File: src/rtl/sccb_wr_master_pkg.sv
// Shared camera-control definitions for the SCCB write master: FSM states,
// default divider and frame sizing.
package cam_pkg;

   typedef enum logic [2:0] {
      IDLE  = 3'd0,
      START = 3'd1,
      BIT   = 3'd2,
      ACKS  = 3'd3,
      STOP  = 3'd4,
      DONE  = 3'd5
   } state_t;

   localparam logic [7:0] SCCB_DEV_WR = 8'h78;
   localparam int         QDIV_DEF    = 62;
   localparam int         NBYTES_DEF  = 4;

endpackage

File: src/rtl/sccb_wr_master_if.sv
// Sequencer handshake plus SCCB pad signals of the write master, bundled so the
// master and the sequencer/pad side see matching directions.
interface sccb_wr_master_if
   import cam_pkg::*;
#(
   parameter int NBYTES = NBYTES_DEF
);
   logic [8*NBYTES-1:0] cfg_data;
   logic                i2c_req;
   logic                i2c_ack;
   logic                nack;
   logic                busy;
   logic                sclk;
   logic                sda_out;
   logic                sda_oe;
   logic                sda_in;

   modport master (
      input  cfg_data, i2c_req, sda_in,
      output i2c_ack, nack, busy, sclk, sda_out, sda_oe
   );

   modport slave (
      output cfg_data, i2c_req, sda_in,
      input  i2c_ack, nack, busy, sclk, sda_out, sda_oe
   );
endinterface

File: src/rtl/sccb_wr_master_qtick.sv
// Quarter-period tick divider for SCL generation: a one-cycle tick every QDIV
// clocks and a 2-bit quarter phase, both held at zero while disabled.
module sccb_qtick #(
   parameter int QDIV = 62
) (
   input  logic       clk,
   input  logic       rst_n,
   input  logic       i_en,
   output logic       o_qtick,
   output logic [1:0] o_qphase
);
   localparam int CW = $clog2(QDIV);

   logic [CW-1:0] r_cnt;
   logic [1:0]    r_qphase;

   assign o_qtick  = i_en && (r_cnt == CW'(QDIV - 1));
   assign o_qphase = r_qphase;

   // divider count and quarter phase; cleared whenever the master is idle
   always_ff @(posedge clk) begin
      if (!rst_n) begin
         r_cnt    <= '0;
         r_qphase <= 2'd0;
      end else if (!i_en) begin
         r_cnt    <= '0;
         r_qphase <= 2'd0;
      end else if (o_qtick) begin
         r_cnt    <= '0;
         r_qphase <= r_qphase + 2'd1;
      end else begin
         r_cnt    <= r_cnt + CW'(1);
      end
   end
endmodule

File: src/rtl/sccb_wr_master.sv
// SCCB/I2C write master: shifts out one multi-byte write frame (START, bytes
// with ACK slots, STOP) per accepted request and reports any NACK.
module sccb_wr_master
   import cam_pkg::*;
#(
   parameter int QDIV   = QDIV_DEF,
   parameter int NBYTES = NBYTES_DEF
) (
   input  logic             clk_25M,
   input  logic             rst_100,
   sccb_wr_master_if.master bus
);
   localparam int             SW        = 8 * NBYTES;
   localparam int             BW        = $clog2(NBYTES);
   localparam logic [BW-1:0]  LAST_BYTE = BW'(NBYTES - 1);

   state_t        r_state;
   logic [SW-1:0] r_shreg;
   logic [BW-1:0] r_byte_cnt;
   logic [2:0]    r_bit_cnt;
   logic          r_sclk;
   logic          r_sda_out;
   logic          r_sda_oe;
   logic          r_ack;
   logic          r_nack;
   logic          r_busy;

   logic          w_run;
   logic          w_qtick;
   logic [1:0]    w_qphase;

   assign w_run = (r_state != IDLE);

   sccb_qtick #(.QDIV(QDIV)) u_qtick (
      .clk      (clk_25M),
      .rst_n    (rst_100),
      .i_en     (w_run),
      .o_qtick  (w_qtick),
      .o_qphase (w_qphase)
   );

   assign bus.sclk    = r_sclk;
   assign bus.sda_out = r_sda_out;
   assign bus.sda_oe  = r_sda_oe;
   assign bus.i2c_ack = r_ack;
   assign bus.nack    = r_nack;
   assign bus.busy    = r_busy;

   // frame sequencer: every action lands on the tick that ends its quarter
   always_ff @(posedge clk_25M) begin
      if (!rst_100) begin
         r_state    <= IDLE;
         r_shreg    <= '0;
         r_byte_cnt <= '0;
         r_bit_cnt  <= 3'd7;
         r_sclk     <= 1'b1;
         r_sda_out  <= 1'b1;
         r_sda_oe   <= 1'b1;
         r_ack      <= 1'b0;
         r_nack     <= 1'b0;
         r_busy     <= 1'b0;
      end else begin
         case (r_state)
            IDLE: begin
               if (bus.i2c_req && !r_ack) begin
                  r_shreg    <= bus.cfg_data;
                  r_byte_cnt <= '0;
                  r_bit_cnt  <= 3'd7;
                  r_nack     <= 1'b0;
                  r_busy     <= 1'b1;
                  r_state    <= START;
               end
            end
            START: begin
               if (w_qtick) begin
                  case (w_qphase)
                     2'd0: begin
                        r_sda_out <= 1'b1;
                        r_sda_oe  <= 1'b1;
                     end
                     2'd1: r_sda_out <= 1'b0;
                     2'd2: r_sclk    <= 1'b0;
                     2'd3: r_state   <= BIT;
                     default: r_state <= IDLE;
                  endcase
               end
            end
            BIT: begin
               if (w_qtick) begin
                  case (w_qphase)
                     2'd0: r_sda_out <= r_shreg[SW-1];
                     2'd1: r_sclk    <= 1'b1;
                     2'd2: r_sclk    <= 1'b1;
                     2'd3: begin
                        r_sclk  <= 1'b0;
                        r_shreg <= {r_shreg[SW-2:0], 1'b0};
                        if (r_bit_cnt == 3'd0) begin
                           r_state <= ACKS;
                        end else begin
                           r_bit_cnt <= r_bit_cnt - 3'd1;
                        end
                     end
                     default: r_state <= IDLE;
                  endcase
               end
            end
            ACKS: begin
               // a NACK is only recorded; the frame always runs to its STOP
               if (w_qtick) begin
                  case (w_qphase)
                     2'd0: r_sda_oe <= 1'b0;
                     2'd1: r_sclk   <= 1'b1;
                     2'd2: r_nack   <= r_nack | bus.sda_in;
                     2'd3: begin
                        r_sclk   <= 1'b0;
                        r_sda_oe <= 1'b1;
                        if (r_byte_cnt == LAST_BYTE) begin
                           r_state <= STOP;
                        end else begin
                           r_byte_cnt <= r_byte_cnt + BW'(1);
                           r_bit_cnt  <= 3'd7;
                           r_state    <= BIT;
                        end
                     end
                     default: r_state <= IDLE;
                  endcase
               end
            end
            STOP: begin
               if (w_qtick) begin
                  case (w_qphase)
                     2'd0: r_sda_out <= 1'b0;
                     2'd1: r_sclk    <= 1'b1;
                     2'd2: r_sda_out <= 1'b1;
                     2'd3: begin
                        r_ack   <= 1'b1;
                        r_busy  <= 1'b0;
                        r_state <= DONE;
                     end
                     default: r_state <= IDLE;
                  endcase
               end
            end
            DONE: begin
               if (!bus.i2c_req) begin
                  r_ack   <= 1'b0;
                  r_state <= IDLE;
               end
            end
            default: begin
               r_state   <= IDLE;
               r_sclk    <= 1'b1;
               r_sda_out <= 1'b1;
               r_sda_oe  <= 1'b1;
               r_ack     <= 1'b0;
               r_busy    <= 1'b0;
            end
         endcase
      end
   end
endmodule

File: src/flat_wrapper.sv
// flat-port wrapper written by rule: the top's interface ports become plain ports
module sccb_wr_master_flat import cam_pkg::*;
#(
   parameter int QDIV   = QDIV_DEF,
   parameter int NBYTES = NBYTES_DEF
)
  (clk_25M, rst_100, bus_cfg_data, bus_i2c_req, bus_sda_in, bus_i2c_ack, bus_nack, bus_busy, bus_sclk, bus_sda_out, bus_sda_oe);
  sccb_wr_master_if #(.NBYTES(NBYTES)) bus_i ();
  input  logic clk_25M;
  input  logic rst_100;
  input wire logic [$bits(bus_i.cfg_data)-1:0] bus_cfg_data;
  input wire logic [$bits(bus_i.i2c_req)-1:0] bus_i2c_req;
  input wire logic [$bits(bus_i.sda_in)-1:0] bus_sda_in;
  output wire logic [$bits(bus_i.i2c_ack)-1:0] bus_i2c_ack;
  output wire logic [$bits(bus_i.nack)-1:0] bus_nack;
  output wire logic [$bits(bus_i.busy)-1:0] bus_busy;
  output wire logic [$bits(bus_i.sclk)-1:0] bus_sclk;
  output wire logic [$bits(bus_i.sda_out)-1:0] bus_sda_out;
  output wire logic [$bits(bus_i.sda_oe)-1:0] bus_sda_oe;
  assign bus_i.cfg_data = bus_cfg_data;
  assign bus_i.i2c_req = bus_i2c_req;
  assign bus_i.sda_in = bus_sda_in;
  assign bus_i2c_ack = bus_i.i2c_ack;
  assign bus_nack = bus_i.nack;
  assign bus_busy = bus_i.busy;
  assign bus_sclk = bus_i.sclk;
  assign bus_sda_out = bus_i.sda_out;
  assign bus_sda_oe = bus_i.sda_oe;
  sccb_wr_master #(.QDIV(QDIV), .NBYTES(NBYTES)) u_core (.clk_25M(clk_25M), .rst_100(rst_100), .bus(bus_i));
endmodule
File: config.mk
export PLATFORM = asap7
export DESIGN_NAME = sccb_wr_master_flat
export DESIGN_NICKNAME = d
export VERILOG_FILES = /design/src/rtl/sccb_wr_master_pkg.sv /design/src/rtl/sccb_wr_master_if.sv /design/src/rtl/sccb_wr_master_qtick.sv /design/src/rtl/sccb_wr_master.sv /design/src/flat_wrapper.sv
export SDC_FILE = /design/constraint.sdc
export NUM_CORES = 1
export LEC_CHECK = 0
export BUFFER_PORTS_ARGS = -buffer_cell BUFx2_ASAP7_75t_R
export CAP_MARGIN = 10
export CELL_PAD_IN_SITES_DETAIL_PLACEMENT = 1
export CELL_PAD_IN_SITES_GLOBAL_PLACEMENT = 1
export CORE_MARGIN = 1
export CORE_UTILIZATION = 46
export CORNER = BC
export CTS_CLUSTER_DIAMETER = 25
export DETAILED_ROUTE_END_ITERATION = 10
export HOLD_SLACK_MARGIN = 15.0
export PLACE_DENSITY = 0.89
export SYNTH_ARGS = -nofsm -noshare
export SYNTH_HDL_FRONTEND = slang
export SYNTH_SLANG_ARGS = --single-unit
File: constraint.sdc
# times in ps, capacitances in fF
create_clock -name clk_25M -period 650 [get_ports clk_25M]
set_clock_uncertainty 5 [all_clocks]
set_input_delay 32.5 -clock clk_25M [delete_from_list [all_inputs] [get_ports clk_25M]]
set_output_delay 32.5 -clock clk_25M [all_outputs]
set_load 10 [all_outputs]
## After elaboration in Yosys (flattened, before gate mapping)

Index checks and enable logic that the tools add are counted.

- Register bits after elaboration: 54
- Latch bits: 0
- Memory bits (writable): 0
- Bits in read-only memories: 0
- Bits of input ports: 36
- Output and inout bits: 6
- Logic and storage cells: 148
- Memories kept: 0

- Add/sub/neg operators: 4
- $mul: 0
- Divide/modulo/power cells: 0
- $lt $le $gt $ge: 0
- Equality and inequality tests: 33
- Shifts and indexed selects: 0
- Muxes and demuxes: 63
- Bitwise gates (word level): 8
- Reductions and logical operators: 28

Operators by type and width:

| operator | count |
|---|---|
| $mux W32 | 3 |
| $pmux W32 S2 | 1 |
| $mux W3 | 19 |
| $mux W1 | 22 |
| $ne A2 B1 Y1 const B | 10 |
| $pmux W3 S6 | 1 |
| $ne A2 B2 Y1 const B | 8 |
| $reduce_and A4 Y1 | 4 |
| $pmux W1 S2 | 6 |
| $reduce_or A4 Y1 | 3 |
| $reduce_and A11 Y1 | 1 |
| $reduce_and A5 Y1 | 2 |
| $ne A3 B1 Y1 const B | 3 |
| $pmux W1 S3 | 3 |
| $pmux W3 S3 | 1 |
| $reduce_and A9 Y1 | 1 |
| $mux W2 | 4 |
| $reduce_and A8 Y1 | 1 |
| $not A1 Y1 | 7 |
| $reduce_and A7 Y1 | 1 |
| $add A6 B1 Y6 const B | 1 |
| $eq A2 B2 Y1 const B | 3 |
| $eq A3 B2 Y1 const B | 2 |
| $eq A3 B3 Y1 const B | 2 |
| 20 further kinds | 27 |

## Logic depth before layout (Yosys ltp)

Gate-level depths: netlist of run 1.

- Depth after elaboration: 5
- Gate-level depth with buffers: 8
- Mapped depth without buffers: 5

## Modules after synthesis

Synthesis of run 1 repeated with hierarchy kept, for this count alone.

- Cell total of the unflattened synthesis: 358
- Area, all modules: 45.329 um2

Modules (own cells, without submodules):

| module | instances | cells each | area each (um2) | seq. area each (um2) |
|---|---|---|---|---|
| sccb_wr_master | 1 | 323 | 40.460 | 13.414 |
| sccb_qtick | 1 | 35 | 4.870 | 2.333 |

## Worst setup path after synthesis of run 1

No wires, ideal clock.

- Kind: register -> register
- Start: register u_core.u_qtick.r_cnt[0]
- End: register u_core.r_shreg[19]
- Library setup time: 15.2 ps
- Arrival: 200.3 ps
- Data required time: 629.8 ps
- Path slack: 429.6 ps
- Stages on the path, launching flop included: 8
- Path buffers: 2
- Clock period less this slack: 220.4 ps
- Cells stage by stage: DFFHQNx1 > OR4x1 > OR4x2 > AO21x1 > BUFx6f > BUFx12f > NAND2x1 > OA211x2

- Word-level cells in the longest chain between the ends: 4

Ends and longest elaborated chain:

| item | RTL line | source |
|---|---|---|
| start: declaration | sccb_wr_master_qtick.sv:14 | `logic [CW-1:0] r_cnt;` |
| start signal: assignment | sccb_wr_master_qtick.sv:32 | `r_cnt <= r_cnt + CW'(1);` |
| $eq A6 B6 Y1 | sccb_wr_master_qtick.sv:17 | `assign o_qtick = i_en && (r_cnt == CW'(QDIV - 1));` |
| $logic_and A1 B1 Y1 | sccb_wr_master_qtick.sv:17 |  |
| $ne A2 B2 Y1 (no line) | -- |  |
| $reduce_and A4 Y1 (no line) | -- |  |
| end signal: assignment | sccb_wr_master.sv:66 | `r_shreg <= bus.cfg_data;` |
| end signal: assignment | sccb_wr_master.sv:96 | `r_shreg <= {r_shreg[SW-2:0], 1'b0};` |
| end: declaration | sccb_wr_master.sv:18 | `logic [SW-1:0] r_shreg;` |

Every way passes these cells.
A chain may end at the register's enable or synchronous reset.

## Worst setup path in the final report of run 1

- Start: register u_core.r_state[1]
- End: register u_core.r_shreg[12]

- Word-level cells in the longest chain between the ends: 4
- Elaborated cells on any way between the ends: 10
- Those cells by class: 4 x eq/ne; 1 x mux; 5 x reduce/logical

Ends and longest elaborated chain:

| item | RTL line | source |
|---|---|---|
| start: declaration | sccb_wr_master.sv:17 | `state_t r_state;` |
| start signal: assignment | sccb_wr_master.sv:52 | `r_state <= IDLE;` |
| start signal: assignment | sccb_wr_master.sv:71 | `r_state <= START;` |
| start signal: assignment | sccb_wr_master.sv:83 | `2'd3: r_state <= BIT;` |
| $reduce_bool A3 Y1 | sccb_wr_master.sv:32 | `assign w_run = (r_state != IDLE);` |
| $logic_and A1 B1 Y1 | sccb_wr_master_qtick.sv:17 |  |
| $ne A2 B2 Y1 (no line) | -- |  |
| $reduce_and A4 Y1 (no line) | -- |  |

Parallel ways exist; a longest one is shown, timed or not.

==> metrics.md, run 1 <==
| Metric | Value |
|---|---|
| Number of diodes added for antenna fixing | 0 |
| Final hold violations | 0 |
| Highest net fanout along the worst path | 63 |
| Slew @ Worst Pin | 239 ps |
| Mapped Area | 42.7 sq um |
| Critical path's slowest cell | AO21x2_ASAP7_75t_R |
| Setup violators final | 0 |
| Post-synthesis sequential element count | 54 |
| Req. time, crit path | 679 ps |
| Resized cells post-CTS | 0 |
| Worst reg2reg path startpoint | u_core.r_state[1] |
| Count of max-cap constraint violations | 0 |
| Yosys warnings | 1 |
| Data arrival time of the critical path | 362 ps |
| Final Routed Wirelength | 825 um |
| Cell at the root of the clock tree | BUFx2_ASAP7_75t_R |
| Gp weighted congestion | 0.488 |
| Crit Path Class | reg -> reg |
| I/O pin count | between 40 and 50 |
| Sequential fraction of the synthesis area | 0.368 |
| Synthesis-to-layout area growth | 14.7% |
| Maximum level of the CTS H-tree | 2 |
| Top area cells in the synthesized netlist | DFFHQNx1_ASAP7_75t_R (37%), OA211x2_ASAP7_75t_R (9.6%), NAND2x1_ASAP7_75t_R (9.4%), AO21x1_ASAP7_75t_R (8.8%), NOR2x1_ASAP7_75t_R (7.2%) |
| Synth area leader | DFFHQNx1_ASAP7_75t_R |
| DRT Pass-1 Iters | 4 |
| TritonCTS clock tree | done |
| Die height | around 12 um |
| Number of I/O port buffers | 41 |
| Ratio of cells with drive above 1 in the final layout | 0.380 |
| Nets in the synthesized netlist | 371 |
| Leading post-synthesis cells by instance count | DFFHQNx1_ASAP7_75t_R (54), NAND2x1_ASAP7_75t_R (46), AO21x1_ASAP7_75t_R (43), NOR2x1_ASAP7_75t_R (35), OA211x2_ASAP7_75t_R (35) |
| Register-to-Register Path Depth | 4 |
| Fin. max-slew vios | 0 |
| Final period utilization | 0.512 |
| Number of global-route vias before repair | ~3100 |
| Cell leakage power | ~29 nW |
| Die X | 11.6 um |
| Placed standard-cell area | about 45 sq um |
| First-pass GRT wire length | 1370 um |
| Cell count after synthesis | 335 |
| Number of buffers between clock root and the deepest sink | 2 |
| Filler Cells Inserted | 643 |
| Worst-case hold path end point | u_core.r_shreg[11] |
| Num CTS Buffers | 5 |
| Total global routing track utilization | 0.0750 |
| Starting density of the core | 0.470 |
| Number of vias per cell | 6.78 |
| Hold wc startpoint | bus_cfg_data[11] |
| Minimum clock period | 333 ps |
| Setup slack on the worst flop-to-flop path | 317 ps |
| Core region area | 90.8 sq um |
| Remaining DRCs | 0 |
| Largest stage delay on the critical path | 84 ps |
| Total negative slack | 0 ps |
| RSZ-0062 raised after global routing | no |
| Half-perimeter wire length of the detailed placement result | 523 um |
| Highest Clock Rate | 3000 MHz |
| Maximum number of pins on one net before global-route repair | 66 |
| Crit end category | register |
| Clock latency of the later-clocked register in the worst-skew pair | 45 ps |
| Final net count | 424 |
| Synth unique cells | 33 |
| Ordered cell list for the critical path | INVx1, AND3x1, AO21x2, OA211x2 |
| Primary flip-flop cell chosen by synthesis mapping | DFFHQNx1_ASAP7_75t_R |
| Proportion of register bits with asynchronous set or reset after synthesis | 0 |
| Initial drt markers | 153 |
| Post-Route Utilization | 0.539 |
| Routed wirelength normalized by instance count | 1.80 um |
| Die Footprint | around 140 sq um |
| CP startpoint | u_core.r_state[1] |
| Clock-pin slew of the registers on the worst-case setup and hold paths | 40 ps |
| Maximum ir drop on the vdd rail | between 0.002 and 0.003 V |
| HP Class | in -> reg |
| Remaining max-slew budget at the tightest pin | 0.252 |
| Finished layout cell area | 49.0 sq um |
| Top cell type's share of synthesized area | 0.368 |
| Total congestion overflow after global routing | 0 |
| # rows | 35 |
| Post-Synthesis Mean Instance Area | 0.128 sq um |
| Result of the run | completed |
| Sinks on Clock Net | between 50 and 60 |
| Remaining antenna violation count after routing | 0 |
| Number of vias after detailed routing | 3112 |
| Worst Setup Start Kind | register |
| Crit Reg-Reg Endpoint | u_core.r_shreg[12] |
| Leading cell type by number of instances after synthesis | DFFHQNx1_ASAP7_75t_R |
| Power per cell area | 11300 mW/mm^2 |
| Hold path cells | 3 |
metrics by stage:
stage	total power, mW	setup WS, ps	instances	hold WS [ps]
finish	0.553	317	459	16.5
global route	0.571	308	459	15.2
CTS	0.552	327	457	15.1
detailed placement	0.451	327	421	42.4
global placement	0.447	333	421	42.0
floorplan	0.447	430	335	40.1
cell type report:
cell class / instances / area, sq um / share of cell area
Sequential cell: 54 / 15.7 / 0.321
Clock buffer: 7 / 1.24 / 0.0253
Inverter: 18 / 0.787 / 0.0161
Multi-Input combinational cell: 238 / 23.7 / 0.483
Timing Repair Buffer: 71 / 5.18 / 0.106
Clock inverter: 1 / 0.321 / 0.00655
Tap cell: 70 / 2.04 / 0.0417
logic make-up (layout without fill, tap and decap cells):
kind of cell,Yosys count,in the layout,share of synthesized area
AO/OA/AOI/OAI,101,101,0.256
XOR/XNOR,4,4,0.0150
buffers and inverters,43,97,0.0778
flip-flops,54,54,0.368
AND/OR/NAND/NOR,133,133,0.282
worst max-delay path by stage:
| stage | end | depth (start not counted) |
|---|---|---|
| floorplan | u_core.r_shreg[19] | 7 |
| global placement | u_core.r_shreg[0] | 5 |
| detailed placement | u_core.r_shreg[0] | 5 |
| CTS | u_core.r_shreg[0] | 5 |
| global route | u_core.r_shreg[15] | 4 |
| finish | u_core.r_shreg[12] | 4 |
what timing repair did:
item / CTS / global route
endpoints found under the hold margin: 28 / 2
setup buffers: 0 / 0
hold buffers: 28 / 2
state kept, by name (all words and copies together), names as in the netlist:
register                 cells
u_core.bus.sclk              1
u_core.bus.sda_oe            1
u_core.r_byte_cnt            2
u_core.bus.nack              1
u_core.bus.busy              1
u_core.r_bit_cnt             3
u_core.r_state               3
u_core.bus.sda_out           1
u_core.r_shreg              32
u_core.u_qtick.o_qphase      2
u_core.u_qtick.r_cnt         6
u_core.bus.i2c_ack           1
critical path, delay by kind of cell, from the launching register on:
kind	cells	cell delay [ps]
AO/OA/AOI/OAI	2	126
buffers and inverters	1	42
flip-flops	1	82
AND/OR/NAND/NOR	1	36
layout by cell type, fill, tap and decap left out, types with 3 or more instances in the layout:
cell / synthesis / layout
OA21x2_ASAP7_75t_R: 3 / 3
BUFx2_ASAP7_75t_R: 16 / 76
AND4x1_ASAP7_75t_R: 6 / 6
AO21x1_ASAP7_75t_R: 43 / 42
NAND2x1_ASAP7_75t_R: 46 / 46
INVx1_ASAP7_75t_R: 18 / 18
AND3x1_ASAP7_75t_R: 10 / 10
OAI21x1_ASAP7_75t_R: 4 / 4
DFFHQNx1_ASAP7_75t_R: 54 / 54
OR3x1_ASAP7_75t_R: 7 / 6
AO32x1_ASAP7_75t_R: 5 / 5
OA211x2_ASAP7_75t_R: 35 / 35
AOI211x1_ASAP7_75t_R: 3 / 3
OR2x2_ASAP7_75t_R: 3 / 3
AOI21x1_ASAP7_75t_R: 3 / 3
AND2x2_ASAP7_75t_R: 16 / 16
NOR2x1_ASAP7_75t_R: 35 / 35
report_power, final:
| part | total (mW) | switching [mW] | internal (mW) | leakage, nW |
|---|---|---|---|---|
| combinational | 0.227 | 0.114 | 0.113 | 19.0 |
| clock | 0.0994 | 0.0457 | 0.0537 | 1.22 |
| sequential | 0.226 | 0.0389 | 0.187 | 8.53 |
| total | 0.553 | 0.199 | 0.353 | 28.7 |
metal layers:
metal / GRT usage / vias to the layer above / wire length [um]
M1: - / 1271 / -
M7: 0 / - / 0
M3: 0.151 / 153 / 403
M4: 0.0180 / 27 / 53
M5: 0.0190 / 0 / 28
M2: 0.176 / 1661 / 340
M6: 0 / 0 / 0
No activity file was read; power rests on OpenSTA's default activity.
==> run 2: changes to the inputs <==
--- a/config.mk
+++ b/config.mk
@@ -5,6 +5,7 @@
 export SDC_FILE = /design/constraint.sdc
 export NUM_CORES = 1
 export LEC_CHECK = 0
+export ABC_AREA = 1
 export BUFFER_PORTS_ARGS = -buffer_cell BUFx2_ASAP7_75t_R
 export CAP_MARGIN = 10
 export CELL_PAD_IN_SITES_DETAIL_PLACEMENT = 1
==> constraint.sdc (replaced) <==
# times in ps, capacitances in fF
create_clock -name clk_25M -period 323 [get_ports clk_25M]
set_clock_uncertainty 5 [all_clocks]
set_input_delay 16.15 -clock clk_25M [delete_from_list [all_inputs] [get_ports clk_25M]]
set_output_delay 16.15 -clock clk_25M [all_outputs]
set_load 10 [all_outputs]
==> run 2 against run 1 <==
Effect of this change: flip-flop and latch count stayed put; largest power group unchanged; final cell count increased by 33%; core utilization up 4.2 points; sequential share of layout area fell by 6.7 points; clock-buffer cell count decreased by 1; critical path type unchanged; non-clock buffer count is 80 higher; largest cell class unchanged; sequential power is 130% higher; synthesized cell count grew 19%; hold slack better by 0.34 ps; wire length is 52% higher; register-to-register slack got worse by 270 ps.
==> metrics.md, run 2 <==
| Metric | Value |
|---|---|
| Ratio of cells with drive above 1 in the final layout | 0.409 (was 0.380) |
| Highest Clock Rate | 3690 MHz (was 3000 MHz) |
| Finished layout cell area | 61.9 sq um (was 49.0 sq um) |
| Total congestion overflow after global routing | 0 (unchanged) |
| Remaining DRCs | 0 (unchanged) |
| Clock latency of the later-clocked register in the worst-skew pair | 47 ps (was 45 ps) |
| Data arrival time of the critical path | 305 ps (was 362 ps) |
| Final period utilization | 0.840 (was 0.512) |
| M4 layer wire length in the routed design | 60 um (was 53 um) |
| Final hold violations | 0 (unchanged) |
| Final net count | 570 (was 424) |
| Top flop regs | u_core.r_shreg (32), u_core.u_qtick.r_cnt (6) (unchanged) |
| Dpl ws | 69.4 ps (was 327 ps) |
| Setup ws final | 51.7 ps (was 317 ps) |
| Power, Total | 1.50 mW (was 0.553 mW) |
| Number of global-route vias before repair | 4115 (was 3078) |
| First-pass GRT wire length | 2000 um (was 1370 um) |
| Top cell type's share of synthesized area | 0.315 (was 0.368) |
| Top library cells by usage in the layout, fill and taps aside | BUFx2_ASAP7_75t_R (150), NOR2x1_ASAP7_75t_R (57), AOI21x1_ASAP7_75t_R (54), DFFHQNx1_ASAP7_75t_R (54), NAND2x1_ASAP7_75t_R (40) (was BUFx2_ASAP7_75t_R (76), DFFHQNx1_ASAP7_75t_R (54), NAND2x1_ASAP7_75t_R (46), AO21x1_ASAP7_75t_R (42)) |
| Die height | 12.4 um (was 11.6 um) |
| Post-Synthesis Mean Instance Area | 0.126 sq um (was 0.128 sq um) |
| RSZ-0062 raised after global routing | no (unchanged) |
| Nets in the synthesized netlist | 433 (was 371) |
| Result of the run | completed (unchanged) |
| Top area cells in the synthesized netlist | DFFHQNx1_ASAP7_75t_R (32%), AOI21x1_ASAP7_75t_R (13%), NOR2x1_ASAP7_75t_R (10%), OA21x2_ASAP7_75t_R (7.6%), NAND2x1_ASAP7_75t_R (7.0%) (was DFFHQNx1_ASAP7_75t_R (37%), OA211x2_ASAP7_75t_R (9.6%), NAND2x1_ASAP7_75t_R (9.4%), AO21x1_ASAP7_75t_R (8.8%), NOR2x1_ASAP7_75t_R (7.2%)) |
| Fin. max-slew vios | 0 (unchanged) |
| Maximum number of pins on one net before global-route repair | 70 (was 66) |
| Yosys warnings | 1 (unchanged) |
| Cell count after synthesis | 397 (was 335) |
| Count of max-cap constraint violations | 0 (unchanged) |
| # rows | 38 (was 35) |
| Final cell count without fillers | 611 (was 459) |
| Req. time, crit path | 357 ps (was 679 ps) |
| Sinks on Clock Net | 54 (unchanged) |
| Crit Path Class | reg -> reg (unchanged) |
| Highest Signal Layer | M5 (unchanged) |
| Resized cells post-CTS | 0 (unchanged) |
| Highest net fanout along the worst path | 69 (was 63) |
| Starting density of the core | 0.469 (was 0.470) |
| Synth unique cells | 25 (was 33) |
| Core region area | 106 sq um (was 90.8 sq um) |
| Leading post-synthesis cells by instance count | NOR2x1_ASAP7_75t_R (57), AOI21x1_ASAP7_75t_R (54), DFFHQNx1_ASAP7_75t_R (54), NAND2x1_ASAP7_75t_R (40), AO21x1_ASAP7_75t_R (38) (was DFFHQNx1_ASAP7_75t_R (54), NAND2x1_ASAP7_75t_R (46), AO21x1_ASAP7_75t_R (43), NOR2x1_ASAP7_75t_R (35), OA211x2_ASAP7_75t_R (35)) |
| Register name with the most flops | u_core.r_shreg (unchanged) |
| Slew @ Worst Pin | 131 ps (was 239 ps) |
| Num CTS Buffers | 5 (unchanged) |
| Maximum level of the CTS H-tree | 2 (unchanged) |
| Half-perimeter wire length of the detailed placement result | 678 um (was 523 um) |
| Synthesis-to-layout area growth | 23.9% (was 14.7%) |
| Number of I/O port buffers | 41 (unchanged) |
| Total negative slack | 0 ps (unchanged) |
| Proportion of register bits with asynchronous set or reset after synthesis | 0 (unchanged) |
| Most frequent standard cell in the layout excluding fill and tap cells | BUFx2_ASAP7_75t_R (unchanged) |
| Minimum clock period | 271 ps (was 333 ps) |
| Number of vias per cell | 6.45 (was 6.78) |
| Maximum ir drop on the vdd rail | 0.00945 V (was 0.00288 V) |
| Remaining antenna violation count after routing | 0 (unchanged) |
| Final Routed Wirelength | 1260 um (was 825 um) |
| Primary flip-flop cell chosen by synthesis mapping | DFFHQNx1_ASAP7_75t_R (unchanged) |
| Post-synthesis sequential element count | 54 (unchanged) |
| HP Class | in -> reg (unchanged) |
| Worst Setup Start Kind | register (unchanged) |
| I/O pin count | 42 (unchanged) |
| Sequential fraction of the synthesis area | 0.315 (was 0.368) |
| Cell leakage power | 35.2 nW (was 28.7 nW) |
| Routed wirelength normalized by instance count | 2.05 um (was 1.80 um) |
| Number of buffers between clock root and the deepest sink | 2 (unchanged) |
| Placed standard-cell area | 53.1 sq um (was 45.3 sq um) |
| Mapped Area | 49.9 sq um (was 42.7 sq um) |
| Placed cell count | 499 (was 421) |
| Power per cell area | 24200 mW/mm^2 (was 11300 mW/mm^2) |
| Crit end category | register (unchanged) |
| Number of buffers inserted for hold repair after clock tree synthesis | 102 (was 28) |
| DRT Pass-1 Iters | 4 (unchanged) |
| TritonCTS clock tree | done (unchanged) |
| M3 Routed Length | 700 um (was 403 um) |
| Gp weighted congestion | 0.525 (was 0.488) |
| Clock-pin slew of the registers on the worst-case setup and hold paths | 41 ps (was 40 ps) |
| Initial drt markers | 55 (was 153) |
| Total global routing track utilization | 0.101 (was 0.0750) |
| Number of vias after detailed routing | 3942 (was 3112) |
| Cell at the root of the clock tree | BUFx2_ASAP7_75t_R (unchanged) |
| Buffers inserted during post-CTS setup optimization | 0 (unchanged) |
| Number of diodes added for antenna fixing | 0 (unchanged) |
| Flip-flop count of the largest register after layout | 32 (unchanged) |
| Synth area leader | DFFHQNx1_ASAP7_75t_R (unchanged) |
| Setup violators final | 0 (unchanged) |
| Die X | 12.4 um (was 11.6 um) |
| Filler Cells Inserted | 818 (was 643) |
| Die Footprint | 154 sq um (was 135 sq um) |
| Remaining max-slew budget at the tightest pin | 0.592 (was 0.252) |
| Leading cell type by number of instances after synthesis | NOR2x1_ASAP7_75t_R (was DFFHQNx1_ASAP7_75t_R) |
| M2 wire length | 453 um (was 340 um) |
run 2: cell types whose count changed in the layout (fill, tap and decap cells not counted), sizes merged, moves of 7 or more:
cell   previous run  this run
NOR2             35        58
OA211            35         0
OAI21             4        14
OA21              3        37
BUF              78       157
INV              18        35
AOI21             3        54
OR3               9         0
NAND3             0        17
AND2             16         9
run 2: kinds of logic (layout without fill, tap and decap cells):
kind of cell    count (synthesis)  in the layout  share of synthesized area
compound gates                144            144                      0.304
xor+xnor                        1              1                    0.00321
buf+inv                        55            193                     0.0876
flops                          54             54                      0.315
simple gates                  143            143                      0.290
run 2: cell type report:
| type | instances | area (sq um) | area share |
|---|---|---|---|
| Multi-Input combinational cell | 288 | 29.8 | 0.482 |
| Sequential cell | 54 | 15.7 | 0.254 |
| Timing Repair Buffer | 151 | 11.3 | 0.182 |
| Tap cell | 76 | 2.22 | 0.0358 |
| Inverter | 34 | 1.60 | 0.0259 |
| Clock buffer | 6 | 0.802 | 0.0130 |
| Clock inverter | 2 | 0.423 | 0.00683 |
run 2: power breakdown:
| group | internal (mW) | switching [mW] | leakage (nW) |
|---|---|---|---|
| Sequential | 0.420 | 0.0932 | 8.54 |
| Combinational | 0.337 | 0.486 | 25.8 |
| Clock | 0.0693 | 0.0941 | 0.839 |
| Total | 0.825 | 0.673 | 35.2 |
run 2: path summary, 6_finish.rpt:
path	startpoint	end	slack [ps]	cells after the start
hold / removal	bus_cfg_data[31]	u_core.r_shreg[31]	17	5
hold reg to reg	u_core.r_bit_cnt[2]	u_core.r_bit_cnt[2]	35	1
setup / recovery	u_core.r_state[1]	u_core.r_bit_cnt[0]	52	10
setup reg to reg	u_core.r_state[1]	u_core.r_bit_cnt[0]	52	10
run 2: routing by layer:
metal | vias to the layer above | global-route usage
M7 | - | 0
M6 | 0 | 0
M5 | 0 | 0.0275
M4 | 36 | 0.0179
M3 | 140 | 0.240
M2 | 2183 | 0.199
M1 | 1583 | -
run 2: critical path, stage by stage (launching register included):
cell and delay, ps:
DFFHQNx1_ASAP7_75t_R 75, NOR2x2_ASAP7_75t_R 38, INVx3_ASAP7_75t_R 15, BUFx6f_ASAP7_75t_R 37
NOR2x1_ASAP7_75t_R 17, NOR2x1_ASAP7_75t_R 11, NAND2x1_ASAP7_75t_R 13, INVx1_ASAP7_75t_R 11
AOI21x1_ASAP7_75t_R 9, OAI21x1_ASAP7_75t_R 9, BUFx2_ASAP7_75t_R 14
run 2: per-stage QoR:
step,hold WS (ps),utilization
finish,16.9,0.582
global route,15.2,0.582
CTS,15.2,0.580
detailed placement,27.4,0.499
global placement,26.9,0.499
floorplan,15.6,-
==> run 3: changes to the inputs <==
--- a/config.mk
+++ b/config.mk
@@ -11,12 +11,12 @@
 export CELL_PAD_IN_SITES_DETAIL_PLACEMENT = 1
 export CELL_PAD_IN_SITES_GLOBAL_PLACEMENT = 1
 export CORE_MARGIN = 1
-export CORE_UTILIZATION = 46
+export CORE_UTILIZATION = 42
 export CORNER = BC
 export CTS_CLUSTER_DIAMETER = 25
 export DETAILED_ROUTE_END_ITERATION = 10
 export HOLD_SLACK_MARGIN = 15.0
-export PLACE_DENSITY = 0.89
+export PLACE_DENSITY = 0.86
 export SYNTH_ARGS = -nofsm -noshare
 export SYNTH_HDL_FRONTEND = slang
 export SYNTH_SLANG_ARGS = --single-unit
==> constraint.sdc (replaced) <==
# times in ps, capacitances in fF
create_clock -name clk_25M -period 240 [get_ports clk_25M]
set_clock_uncertainty 5 [all_clocks]
set_input_delay 12 -clock clk_25M [delete_from_list [all_inputs] [get_ports clk_25M]]
set_output_delay 12 -clock clk_25M [all_outputs]
set_load 10 [all_outputs]
==> run 3 against run 2 <==
Effect of this change: clock power rose by 48%; critical endpoint is now u_core.r_shreg[19]; core utilization fell by 4.2 points; the flow now finishes with violations (setup timing); clock-buffer cell count increased by 1; largest power group unchanged; cell area up 2.3%; final cell count grew 2.9%; sequential power grew 34%; via count is 1.7% lower; largest cell class unchanged; global-route usage is 1.4 points lower.
==> metrics.md, run 3 (synthesis results as in run 2) <==
| Metric | Value |
|---|---|
| Result of the run | finished with violations (was completed) |
| Violations in the final reports | setup timing |
| Most frequent standard cell in the layout excluding fill and tap cells | BUFx2_ASAP7_75t_R (unchanged) |
| Maximum level of the CTS H-tree | 2 (unchanged) |
| Sinks on Clock Net | 54 (unchanged) |
| Num CTS Buffers | 5 (unchanged) |
| First-pass GRT wire length | 1890 um (was 2000 um) |
| I/O pin count | 42 (unchanged) |
| Minimum clock period | 245 ps (was 271 ps) |
| Number of global-route vias before repair | 4053 (was 4115) |
| Number of diodes added for antenna fixing | 0 (unchanged) |
| Die height | 12.9 um (was 12.4 um) |
| Ordered cell list for the critical path | NAND2x2, NOR2x2, INVx4, BUFx10, NOR2x1, AO21x1, BUFx2, OA21x2 (was NOR2x2, INVx3, BUFx6f, NOR2x1, NOR2x1, NAND2x1, INVx1, AOI21x1, OAI21x1, BUFx2) |
| Fin. max-slew vios | 0 (unchanged) |
| Data arrival time of the critical path | 285 ps (was 305 ps) |
| Final hold violations | 0 (unchanged) |
| Family with the most delay on the worst path | simple AND/OR/NAND/NOR gates (unchanged) |
| DRT Pass-1 Iters | 4 (unchanged) |
| Worst reg2reg path startpoint | u_core.r_state[2] (was u_core.r_state[1]) |
| Total global routing track utilization | 0.0870 (was 0.101) |
| Cell at the root of the clock tree | BUFx4_ASAP7_75t_R (was BUFx2_ASAP7_75t_R) |
| Cell leakage power | 36.9 nW (was 35.2 nW) |
| Gp weighted congestion | 0.512 (was 0.525) |
| Placed cell count | 508 (was 499) |
| Remaining max-slew budget at the tightest pin | 0.697 (was 0.592) |
| Slew @ Worst Pin | 96.9 ps (was 131 ps) |
| Remaining DRCs | 0 (unchanged) |
| Highest Clock Rate | 4090 MHz (was 3690 MHz) |
| Power per cell area | 32700 mW/mm^2 (was 24200 mW/mm^2) |
| Remaining antenna violation count after routing | 0 (unchanged) |
| Setup violators final | 13 (was 0) |
| Routed wirelength normalized by instance count | 1.87 um (was 2.05 um) |
| Top library cells by usage in the layout, fill and taps aside | BUFx2_ASAP7_75t_R (149), NOR2x1_ASAP7_75t_R (57), AOI21x1_ASAP7_75t_R (54), DFFHQNx1_ASAP7_75t_R (52), NAND2x1_ASAP7_75t_R (40) (was BUFx2_ASAP7_75t_R (150), NOR2x1_ASAP7_75t_R (57), AOI21x1_ASAP7_75t_R (54), DFFHQNx1_ASAP7_75t_R (54), NAND2x1_ASAP7_75t_R (40)) |
| Dpl ws | 6.84 ps (was 69.4 ps) |
| Req. time, crit path | 280 ps (was 357 ps) |
| Final Routed Wirelength | 1180 um (was 1260 um) |
| Number of vias per cell | 6.16 (was 6.45) |
| Top flop regs | u_core.r_shreg (32), u_core.u_qtick.r_cnt (6) (unchanged) |
| Die X | 12.9 um (was 12.4 um) |
| Clock-pin slew of the registers on the worst-case setup and hold paths | 24 ps (was 41 ps) |
| Critical path's slowest cell | DFFHQNx2_ASAP7_75t_R (was DFFHQNx1_ASAP7_75t_R) |
| Number of I/O port buffers | 41 (unchanged) |
| TritonCTS clock tree | done (unchanged) |
| Ratio of cells with drive above 1 in the final layout | 0.428 (was 0.409) |
| Register name with the most flops | u_core.r_shreg (unchanged) |
| Number of buffers between clock root and the deepest sink | 2 (unchanged) |
| Worst-case hold path end point | u_core.bus.busy (was u_core.r_shreg[31]) |
| # rows | 40 (was 38) |
| M4 layer wire length in the routed design | 51 um (was 60 um) |
| Total negative slack | -30.8 ps (was 0 ps) |
| Power, Total | 2.07 mW (was 1.50 mW) |
| Hold wc startpoint | bus_i2c_req (was bus_cfg_data[31]) |
| Maximum ir drop on the vdd rail | 0.0139 V (was 0.00945 V) |
| Total congestion overflow after global routing | 0 (unchanged) |
| Half-perimeter wire length of the detailed placement result | 705 um (was 678 um) |
| Maximum number of pins on one net before global-route repair | 49 (was 70) |
| Initial drt markers | 63 (was 55) |
| Hold path cells | 6 (was 5) |
| M2 wire length | 427 um (was 453 um) |
| Post-Route Utilization | 0.540 (was 0.582) |
| Setup ws final | -4.57 ps (was 51.7 ps) |
| Core region area | 117 sq um (was 106 sq um) |
| Worst path buffer plus inverter count | 3 (was 4) |
| M3 Routed Length | 680 um (was 700 um) |
| Crit Reg-Reg Endpoint | u_core.r_shreg[19] (was u_core.r_bit_cnt[0]) |
| Final cell count without fillers | 629 (was 611) |
| Worst Setup Start Kind | register (unchanged) |
| Flip-flop count of the largest register after layout | 32 (unchanged) |
| Number of vias after detailed routing | 3874 (was 3942) |
| Crit end category | register (unchanged) |
| Crit Path Class | reg -> reg (unchanged) |
| Final period utilization | 1.02 (was 0.840) |
| Highest net fanout along the worst path | 48 (was 69) |
| Count of max-cap constraint violations | 0 (unchanged) |
| Starting density of the core | 0.426 (was 0.469) |
| Setup slack on the worst flop-to-flop path | -5 ps (was 52 ps) |
| Largest stage delay on the critical path | 57 ps (was 75 ps) |
| Clock latency of the later-clocked register in the worst-skew pair | 46 ps (was 47 ps) |
| Register-to-Register Path Depth | 8 (was 10) |
| Final net count | 584 (was 570) |
| HP Class | in -> reg (unchanged) |
| Synthesis-to-layout area growth | 26.7% (was 23.9%) |
| Highest Signal Layer | M5 (unchanged) |
| Die Footprint | 166 sq um (was 154 sq um) |
run 3: cell count changes in the layout (fill, tap and decap cells not counted), sizes merged:
cell	delta
CKINVDC	-1
BUF	+15
run 3: worst max-delay path by stage:
stage,startpoint,endpoint,slack [ps],cells after the start
final,u_core.r_state[2],u_core.r_shreg[19],-5,8
after global routing,u_core.r_state[1],u_core.bus.nack,-0.6,10
after CTS,u_core.r_state[2],u_core.r_shreg[12],4,8
after detailed placement,u_core.r_state[1],u_core.r_bit_cnt[1],7,9
after global placement,u_core.r_state[1],u_core.r_bit_cnt[1],12,9
after floorplan,u_core.r_state[0],u_core.r_shreg[10],27,8
run 3: per-layer routing:
metal,GRT usage,up-vias
M7,0,-
M3,0.216,129
M6,0,0
M4,0.0144,27
M2,0.171,2107
M1,-,1611
M5,0.0132,0
run 3: repair_timing:
action,CTS,global route
setup buffers,0,5
hold buffers,106,2
hold endpoints to repair,48,7
gates resized for setup,0,4
endpoints found under the setup margin,0,25
run 3: through the flow:
stage | instance area [sq um] | hold WS [ps]
floorplan | 49.9 | 11.5
global placement | 53.6 | 23.0
detailed placement | 53.6 | 23.0
CTS | 62.5 | -3.58
global route | 63.3 | 21.7
finish | 63.3 | 20.5
run 3: area by class of cell:
class / count / area (sq um)
Clock buffer: 7 / 1.06
Clock inverter: 1 / 0.117
Fill cell: 866 / 53.9
Inverter: 34 / 1.62
Multi-Input combinational cell: 288 / 29.8
Sequential cell: 54 / 15.8
Tap cell: 80 / 2.33
Timing Repair Buffer: 165 / 12.6
run 3: worst reg2reg max path, stage delays in order (launching register included):
cell	delay, ps
DFFHQNx2_ASAP7_75t_R	57
NAND2x2_ASAP7_75t_R	22
NOR2x2_ASAP7_75t_R	20
INVx4_ASAP7_75t_R	20
BUFx10_ASAP7_75t_R	26
NOR2x1_ASAP7_75t_R	46
AO21x1_ASAP7_75t_R	19
BUFx2_ASAP7_75t_R	14
OA21x2_ASAP7_75t_R	16
run 3: power breakdown:
| part | internal (mW) | leakage [nW] | switching [mW] |
|---|---|---|---|
| Clock | 0.120 | 1.02 | 0.121 |
| Combinational | 0.487 | 27.2 | 0.658 |
| Sequential | 0.564 | 8.63 | 0.121 |
| Total | 1.17 | 36.9 | 0.900 |
